[src/rtl/bit_reverse_reorder_if.sv]
// Sample stream bus for the bit-reverse reorder buffer.
// The slave side is the reorder block, which consumes bit-reversed samples and
// produces natural-order samples. The master side is whatever feeds and drains it.
interface bit_reverse_reorder_if #(
  parameter int unsigned DATA_W = 17,
  parameter int unsigned LOG2N  = 5
);
  logic              valid_i;
  logic [DATA_W-1:0] data_in_r;
  logic [DATA_W-1:0] data_in_i;
  logic              valid_o;
  logic [DATA_W-1:0] data_out_r;
  logic [DATA_W-1:0] data_out_i;
  logic [LOG2N-1:0]  index_o;
  logic              sop_o;

  modport master (
    output valid_i, data_in_r, data_in_i,
    input  valid_o, data_out_r, data_out_i, index_o, sop_o
  );

  modport slave (
    input  valid_i, data_in_r, data_in_i,
    output valid_o, data_out_r, data_out_i, index_o, sop_o
  );
endinterface

[src/rtl/bit_reverse_reorder.sv]
// Ping-pong reorder buffer turning bit-reversed FFT output into natural order.
// Samples are written at bitrev(wcnt) into the write bank. A full bank is then
// read linearly for N back-to-back cycles, and the outputs are registered.
module bit_reverse_reorder #(
  parameter int unsigned DATA_W = 17,
  parameter int unsigned LOG2N  = 5
) (
  input logic                  clk,
  input logic                  rst,
  bit_reverse_reorder_if.slave bus
);
  localparam int unsigned N = 1 << LOG2N;
  localparam int unsigned W = 2 * DATA_W;

  typedef enum logic [0:0] {StIdle, StRead} state_e;

  // Bank storage is deliberately not reset.
  logic [W-1:0]      mem_q [2][N];
  logic [LOG2N-1:0]  wcnt_q, wcnt_d, waddr;
  logic [LOG2N-1:0]  rcnt_q, rcnt_d;
  logic              wbank_q, wbank_d;
  logic              rbank_q, rbank_d;
  logic [1:0]        full_q, full_d;
  state_e            state_q, state_d;
  logic              rd_en;
  logic [W-1:0]      rdata;

  logic              valid_q, valid_d;
  logic [DATA_W-1:0] out_r_q, out_r_d;
  logic [DATA_W-1:0] out_i_q, out_i_d;
  logic [LOG2N-1:0]  index_q, index_d;
  logic              sop_q, sop_d;

  // Write address is the write counter with all of its bits reversed.
  always_comb begin
    waddr = '0;
    for (int b = 0; b < int'(LOG2N); b++) begin
      waddr[b] = wcnt_q[int'(LOG2N) - 1 - b];
    end
  end

  // Writer and reader next state. Both touch full_d, so they share one process.
  always_comb begin
    wcnt_d  = wcnt_q;
    wbank_d = wbank_q;
    full_d  = full_q;
    rcnt_d  = rcnt_q;
    rbank_d = rbank_q;
    state_d = state_q;
    rd_en   = 1'b0;

    if (bus.valid_i) begin
      wcnt_d = wcnt_q + 1'b1;
      if (wcnt_q == LOG2N'(N - 1)) begin
        full_d[wbank_q] = 1'b1;
        wbank_d         = ~wbank_q;
      end
    end

    unique case (state_q)
      StIdle: begin
        if (|full_q) begin
          state_d = StRead;
          rcnt_d  = '0;
          // The most recently completed bank sits opposite the write bank.
          rbank_d = full_q[~wbank_q] ? ~wbank_q : wbank_q;
        end
      end
      StRead: begin
        rd_en  = 1'b1;
        rcnt_d = rcnt_q + 1'b1;
        if (rcnt_q == LOG2N'(N - 1)) begin
          full_d[rbank_q] = 1'b0;
          if (full_q[~rbank_q]) begin
            rbank_d = ~rbank_q;
          end else begin
            state_d = StIdle;
          end
        end
      end
      default: state_d = StIdle;
    endcase
  end

  // Read port and output next state; outputs are forced to zero when not valid.
  always_comb begin
    rdata   = mem_q[rbank_q][rcnt_q];
    valid_d = rd_en;
    out_r_d = rd_en ? rdata[W-1:DATA_W] : '0;
    out_i_d = rd_en ? rdata[DATA_W-1:0] : '0;
    index_d = rd_en ? rcnt_q : '0;
    sop_d   = rd_en && (rcnt_q == '0);
  end

  // Sample storage write.
  always_ff @(posedge clk) begin
    if (bus.valid_i) begin
      mem_q[wbank_q][waddr] <= {bus.data_in_r, bus.data_in_i};
    end
  end

  // Control and output registers.
  always_ff @(posedge clk or posedge rst) begin
    if (rst) begin
      wcnt_q  <= '0;
      wbank_q <= 1'b0;
      full_q  <= '0;
      rcnt_q  <= '0;
      rbank_q <= 1'b0;
      state_q <= StIdle;
      valid_q <= 1'b0;
      out_r_q <= '0;
      out_i_q <= '0;
      index_q <= '0;
      sop_q   <= 1'b0;
    end else begin
      wcnt_q  <= wcnt_d;
      wbank_q <= wbank_d;
      full_q  <= full_d;
      rcnt_q  <= rcnt_d;
      rbank_q <= rbank_d;
      state_q <= state_d;
      valid_q <= valid_d;
      out_r_q <= out_r_d;
      out_i_q <= out_i_d;
      index_q <= index_d;
      sop_q   <= sop_d;
    end
  end

  assign bus.valid_o    = valid_q;
  assign bus.data_out_r = out_r_q;
  assign bus.data_out_i = out_i_q;
  assign bus.index_o    = index_q;
  assign bus.sop_o      = sop_q;
endmodule

[src/flat_wrapper.sv]
// flat-port wrapper written by rule: the top's interface ports become plain ports
module bit_reverse_reorder_flat 
#(
  parameter int unsigned DATA_W = 17,
  parameter int unsigned LOG2N  = 5
)
  (clk, rst, bus_valid_i, bus_data_in_r, bus_data_in_i, bus_valid_o, bus_data_out_r, bus_data_out_i, bus_index_o, bus_sop_o);
  bit_reverse_reorder_if #(.DATA_W(DATA_W), .LOG2N(LOG2N)) bus_i ();
  input logic clk;
  input logic rst;
  input wire logic [$bits(bus_i.valid_i)-1:0] bus_valid_i;
  input wire logic [$bits(bus_i.data_in_r)-1:0] bus_data_in_r;
  input wire logic [$bits(bus_i.data_in_i)-1:0] bus_data_in_i;
  output wire logic [$bits(bus_i.valid_o)-1:0] bus_valid_o;
  output wire logic [$bits(bus_i.data_out_r)-1:0] bus_data_out_r;
  output wire logic [$bits(bus_i.data_out_i)-1:0] bus_data_out_i;
  output wire logic [$bits(bus_i.index_o)-1:0] bus_index_o;
  output wire logic [$bits(bus_i.sop_o)-1:0] bus_sop_o;
  assign bus_i.valid_i = bus_valid_i;
  assign bus_i.data_in_r = bus_data_in_r;
  assign bus_i.data_in_i = bus_data_in_i;
  assign bus_valid_o = bus_i.valid_o;
  assign bus_data_out_r = bus_i.data_out_r;
  assign bus_data_out_i = bus_i.data_out_i;
  assign bus_index_o = bus_i.index_o;
  assign bus_sop_o = bus_i.sop_o;
  bit_reverse_reorder #(.DATA_W(DATA_W), .LOG2N(LOG2N)) u_core (.clk(clk), .rst(rst), .bus(bus_i));
endmodule
[config.mk]
export PLATFORM = ihp-sg13g2
export DESIGN_NAME = bit_reverse_reorder_flat
export DESIGN_NICKNAME = d
export VERILOG_FILES = /design/src/rtl/bit_reverse_reorder_if.sv /design/src/rtl/bit_reverse_reorder.sv /design/src/flat_wrapper.sv
export SDC_FILE = /design/constraint.sdc
export NUM_CORES = 2
export LEC_CHECK = 0
export ABC_AREA = 1
export ABC_CLOCK_PERIOD_IN_PS = 2100
export BUFFER_PORTS_ARGS = -buffer_cell sg13g2_buf_2
export CAP_MARGIN = 40
export CORE_MARGIN = 17
export CORE_UTILIZATION = 45
export CTS_CLUSTER_DIAMETER = 120
export DETAILED_ROUTE_END_ITERATION = 8
export SYNTH_ARGS = -nofsm -noshare
export SYNTH_HDL_FRONTEND = slang
export SYNTH_SLANG_ARGS = --single-unit
[constraint.sdc]
create_clock -name clk -period 2.1 [get_ports clk]
set_input_delay 0.42 -clock clk [delete_from_list [all_inputs] [get_ports clk]]
set_output_delay 0.42 -clock clk [all_outputs]
set_load 0.005 [all_outputs]
# After elaboration in Yosys (flattened, before gate mapping)
# Memories as Yosys holds them, arrays and structs flattened.
# Cells that the tools add are included.
word_totals:
  out_inout_bits: 41
  inputBits: 37
  mem_count: 1
  ramBits: 2176
  reg_bits: 56
  wordCells: 78
op_classes:
  add_sub_neg: 2
  reduce_logical: 8
  n_mux: 34
  eq_ne: 5
  n_lt_le_gt_ge: 9
  bitwise: 8
memory_table:
  columns: ["name", "words", "width", "read_ports", "rd_ports_with_merged_regs", "wr", "line_no", "text"]
  rows:
  - ["u_core.mem_q", 2, 1088, 1, 0, 1, "bit_reverse_reorder.sv:18", "logic [W-1:0] mem_q [2][N];"]
op_table:
  columns: ["operator", "n"]
  rows:
  - ["$mux 1088", 1]
  - ["$bmux 34 s5", 1]
  - ["$demux 34 s5", 1]
  - ["$mux 34", 3]
  - ["$mux 17", 2]
  - ["$mux 1", 15]
  - ["$ge 6x6->1 const B", 2]
  - ["$not 5->6", 2]
  - ["$add 5x1->5 const B", 2]
  - ["$eq 5x5->1 const B", 2]
  - ["$mux 5", 2]
  - ["$pmux 5 s2", 1]
  - ["$lt 1x2->1 const B", 4]
  - ["$mux 2", 4]
  - ["$lt 6x1->1 const B", 1]
  - ["$logic_not 5->1", 1]
  - ["$logic_and 1x1->1", 4]
  - ["$ne 2x2->1 const B", 2]
  - ["$pmux 1 s2", 2]
  - ["$not 1->1", 3]
  - ["$reduce_and 3->1", 1]
  - ["$and 2x2->2", 1]
  - ["$demux 1 s1", 2]
  - ["$ge 1x1->1 const B", 2]
  - ["other kinds (5)", 5]

# Depth between registers and ports, before layout
depth:
  ltp_word: 10
  mapped_depth: 15
  mapped_depth_nobuf: 12

# Worst setup path after synthesis
# No wires, ideal clock.
synth_timing:
  path_kind: "input to register"
  start: "input port bus_valid_i"
  end: "memory u_core.mem_q[1][57] (netlist bit)"
  n_path_buf: 6
  required_time_ps: 1972
  path_slack_ps: 713
  path_stages: 11
  arrival_time_ps: 1259
  setup_ps: 128
  path_cell_list: "buf_8 -> inv_4 -> nor3_1 -> buf_4 -> and2_1 -> buf_2 -> nand2_1 -> buf_4 -> buf_8 -> buf_4 -> o21ai_1"
synth_via:
  elab_chain_len: 2
synth_lines:
  columns: ["item", "line_no", "text"]
  rows:
  - ["from (decl)", "flat_wrapper.sv:11", "input wire logic [$bits(bus_i.valid_i)-1:0] bus_valid_i;"]
  - ["$mux 1", "bit_reverse_reorder.sv:97", "if (bus.valid_i) begin"]
  - ["$mux 1088 (not written as such)", "bit_reverse_reorder.sv:98", "mem_q[wbank_q][waddr] <= {bus.data_in_r, bus.data_in_i};"]
  - ["to (decl)", "bit_reverse_reorder.sv:18", null]
# Every way passes these cells.

# Worst setup path after layout
layout_timing:
  start: "register u_core.rcnt_q[0]"
  end: "register u_core.out_i_q[3] (netlist: u_core.bus.data_out_i[3])"
layout_via:
  elab_chain_len: 5
layout_lines:
  columns: ["item", "line_no", "text"]
  rows:
  - ["from (decl)", "bit_reverse_reorder.sv:20", "logic [LOG2N-1:0] rcnt_q, rcnt_d;"]
  - ["from (signal assigned)", "bit_reverse_reorder.sv:120", "rcnt_q <= rcnt_d;"]
  - ["$not 5->6 (not written as such)", "bit_reverse_reorder.sv:87", "rdata = mem_q[rbank_q][rcnt_q];"]
  - ["$bmux 34 s5", "bit_reverse_reorder.sv:87", null]
  - ["$mux 34 (not written as such) (2 in series)", "bit_reverse_reorder.sv:87", null]
  - ["$mux 17", "bit_reverse_reorder.sv:90", "out_i_d = rd_en ? rdata[DATA_W-1:0] : '0;"]
  - ["via u_core.out_i_d[3]", "bit_reverse_reorder.sv:30", "logic [DATA_W-1:0] out_i_q, out_i_d;"]
  - ["to (signal assigned)", "bit_reverse_reorder.sv:125", "out_i_q <= out_i_d;"]
  - ["to (decl)", "bit_reverse_reorder.sv:30", null]
# The timed path passes the listed nets, and every way through them passes these cells. The select of a mux whose other input is x is not followed.
# A chain may end at the register's enable or synchronous reset.

==> summary.md <==
| Metric | Value |
|---|---|
| Status | `finished with violations` |
| Failing checks | `fanout limit` |
| RR Endpoint | `u_core.bus.data_out_i[3]` |
| Clock transition at path regs | `0.03 ns` |
| Yosys Warn Count | `1` |
| FILL cells | `22,755` |
| Rows | `171` |
| Fin. Hold Viols | `0` |
| Setup tns final | `0 ns` |
| Num CTS Buffers | `361` |
| Cells along the critical path | `nor2_2 -> buf_8 -> buf_8 -> buf_8 -> buf_2 -> buf_1 -> nand2_1 -> nand4_1 -> nor2b_1 -> nor2_1 -> nand2_1 -> nand2_1 -> nand3_1` |
| Post-detail-place hpwl | `372,000 µm` |
| Layout cell share with drive strength beyond 1 | `9.01%` |
| IO Port Bufs | `77` |
| Drt via density | `6.11` |
| WL Metal4 | `27,400 µm` |
| Hold EP | `u_core.wcnt_q[1]` |
| Synthesized flop and latch total | `2,232` |
| Worst Setup End Kind | `register` |
| # hold bufs at CTS | `0` |
| Initial Utilization | `45.2%` |
| All-layer global routing usage | `12.8%` |
| Slew Viols, Final | `0` |
| Pwr/cell area | `629 nW/µm²` |
| Routed wl Metal3 | `223,000 µm` |
| Routed WL per cell | `32.6 µm` |
| Main area contributors after synthesis | `dfrbpq_1 58%, nand2_1 14%, o21ai_1 11%, buf_4 2.3%, nand3_1 2.3%` |
| Reg2reg start | `u_core.rcnt_q[0]` |
| Mapped Area | `190,000 µm²` |
| Final wirelength | `480,000 µm` |
| Synth area leader | `dfrbpq_1` |
| Nets | `14,708` |
| Grt Metal3 use | `22.0%` |
| DRT antenna net count | `0` |
| CTS tree | `built` |
| Final WS setup | `0.0438 ns` |
| Hold Crit Start | `bus_valid_i` |
| CP Max Fanout | `8` |
| DRC viols | `0` |
| Library cells used by synthesis | `34` |
| DRT Pass-1 Iters | `7` |
| I/O pins | `78` |
| Clock skew | `0.0210 ns` |
| Die W | `683 µm` |
| FMAX | `486 MHz` |
| Top-count cell post-synth | `nand2_1` |
| Critical path type | `reg -> reg` |
| Clk root buf | `buf_16` |
| Starting DRT DRC Count | `6,296` |
| Core box area | `419,000 µm²` |
| Metal4 GRT Util | `0.662%` |
| Reg area | `109,000 µm²` |
| Crit-path slowest cell | `nor2_1` |
| Crit path DAT | `2.39 ns` |
| CP required | `2.43 ns` |
| CP Launch Type | `register` |
| Pwr Total | `144 mW` |
| Ys flop type | `dfrbpq_1` |
| Internal reg-to-reg setup slack | `0.04 ns` |
| WHS Path Cells | `2` |
| Number of global-route vias before repair | `88,839` |
| Final period util | `97.9%` |
| MaxCap Viol Count | `0` |
| Clock Latency Late Sink | `0.47 ns` |
| Overflow after GRT | `0` |
| Synth top cells by count | `3,619 x nand2_1, 2,239 x o21ai_1, 2,232 x dfrbpq_1` |
| H-Tree Depth | `6` |
| Synthesis-to-layout area growth | `20.9%` |
| Leak | `13,300 nW` |
| Chip height | `683 µm` |
| Yosys top cell area share | `57.7%` |
| WL Metal2 | `229,000 µm` |
| Die ar. | `467,000 µm²` |
| GRT Metal2 Usage | `29.2%` |
| RSZ-0062 raised after global routing | `yes` |
| Tap Cells | `0` |
| Clock sinks | `2,232` |
| Maximum vdd drop | `29,700 µV` |
| Hold Crit Class | `in -> reg` |
| Max-fanout violation count | `1` |
| Slew @ Worst Pin | `0.651 ns` |
| Max Root-Sink Buffers | `4` |
| Register area share after synthesis | `57.7%` |
| Vias post-DR | `89,848` |
| Critical path's largest stage delay | `0.27 ns` |
| Synth Area per Inst | `17.0 µm²` |
| Layer carrying the most global-route usage | `Metal2` |
| Multi-input logic area | `64,600 µm²` |
| Placer Congestion | `0.492` |
| Pin count of the biggest net entering global routing | `17` |
| Cell depth of the worst flop-to-flop path | `13` |
| DP Worst Slack | `-0.360 ns` |
| Final setup viols | `0` |
| Slew HR | `74.1%` |
| Period minus WS final | `2.06 ns` |
| First-pass GRT wire length | `696,000 µm` |
| Core Util, Final | `54.7%` |
| Initial antenna violation count | `14` |
| Synth Instances | `11,169` |
timing repair:
action / in CTS / in global routing
gates resized for setup: 17 / 13
endpoints found under the setup margin: 19 / 15
setup buffers: 0 / 1
critical path: cells and delay by family (launching register included):
family | cells | cell delay (ns)
and+or+nand+nor | 8 | 1.09
buffers and inverters | 5 | 0.57
DFF | 1 | 0.26
metrics by stage:
stage / hold slack [ns] / cell area (µm²) / std cells
after floorplan: 0.192 / 205000 / 13344
after global placement: 0.274 / 211000 / 14301
after detailed placement: 0.278 / 211000 / 14308
after CTS: 0.0389 / 229000 / 14711
after global routing: 0.0496 / 229000 / 14711
final: 0.185 / 229000 / 14714
sequential cells by signal, indices dropped and copies added, names as in the netlist:
name                   count
u_core.bus.data_out_i     17
u_core.bus.data_out_r     17
u_core.bus.index_o         5
u_core.bus.sop_o           1
u_core.bus.valid_o         1
u_core.full_q              2
u_core.mem_q            2176
u_core.rbank_q             1
u_core.rcnt_q              5
u_core.state_q             1
u_core.wbank_q             1
u_core.wcnt_q              5
where the power goes:
part,internal (mW),switching (mW)
Sequential,79.2,5.64
Combinational,7.52,10.3
Clock,27.9,13.8
worst max path at each step:
stage / from / to / slack (ns) / cells past startpoint
finish: u_core.rcnt_q[0] / u_core.bus.data_out_i[3] / 0.04 / 13
global route: u_core.rcnt_q[0] / u_core.bus.data_out_i[16] / -0.05 / 13
CTS: u_core.rcnt_q[0] / u_core.bus.data_out_i[16] / 0.01 / 14
detailed placement: u_core.rcnt_q[0] / u_core.bus.data_out_r[3] / -0.36 / 16
global placement: u_core.rcnt_q[2] / u_core.bus.data_out_r[0] / -0.17 / 11
floorplan: rst / u_core.bus.data_out_i[0] / 0.49 / 1
layer usage:
| metal | vias to the layer above | share of wire, % |
|---|---|---|
| Metal5 | - | 0.12 |
| Metal2 | 42457 | 48 |
| Metal4 | 70 | 5.7 |
| Metal3 | 3154 | 46 |
| Metal1 | 44167 | - |
logic make-up after synthesis:
family	Yosys count	share of synthesized area, %
AND/OR/NAND/NOR	4703	19.2
AO/OA/AOI/OAI	3002	14.8
flip-flops	2232	57.7
buffers and inverters	1229	8.30
XOR/XNOR	2	0.0153
other	1	0.00383
layout make-up:
type	instances	area share, %
clock buffer	403	7.96
tie	2176	6.89
timing repair buffer	2107	9.05
sequential	2232	47.7
inverter	86	0.236
antenna	3	0.00712
multi-input combinational	7707	28.2
cell usage in the layout (no fill, tap or decap), drive strengths merged, types with 2 or more instances in the layout:
| cell type | count |
|---|---|
| nand2b | 7 |
| nand3b | 2 |
| nand3 | 472 |
| and2 | 16 |
| a22oi | 348 |
| buf | 2510 |
| nand2 | 3628 |
| nor2 | 99 |
| a21oi | 384 |
| a221oi | 30 |
| nand4 | 224 |
| o21ai | 2239 |
| nor3 | 23 |
| antennanp | 3 |
| nor2b | 228 |
| tiehi | 2176 |
| and4 | 2 |
| dfrbpq | 2232 |
| inv | 86 |
Power figures use the tool's default switching activity.
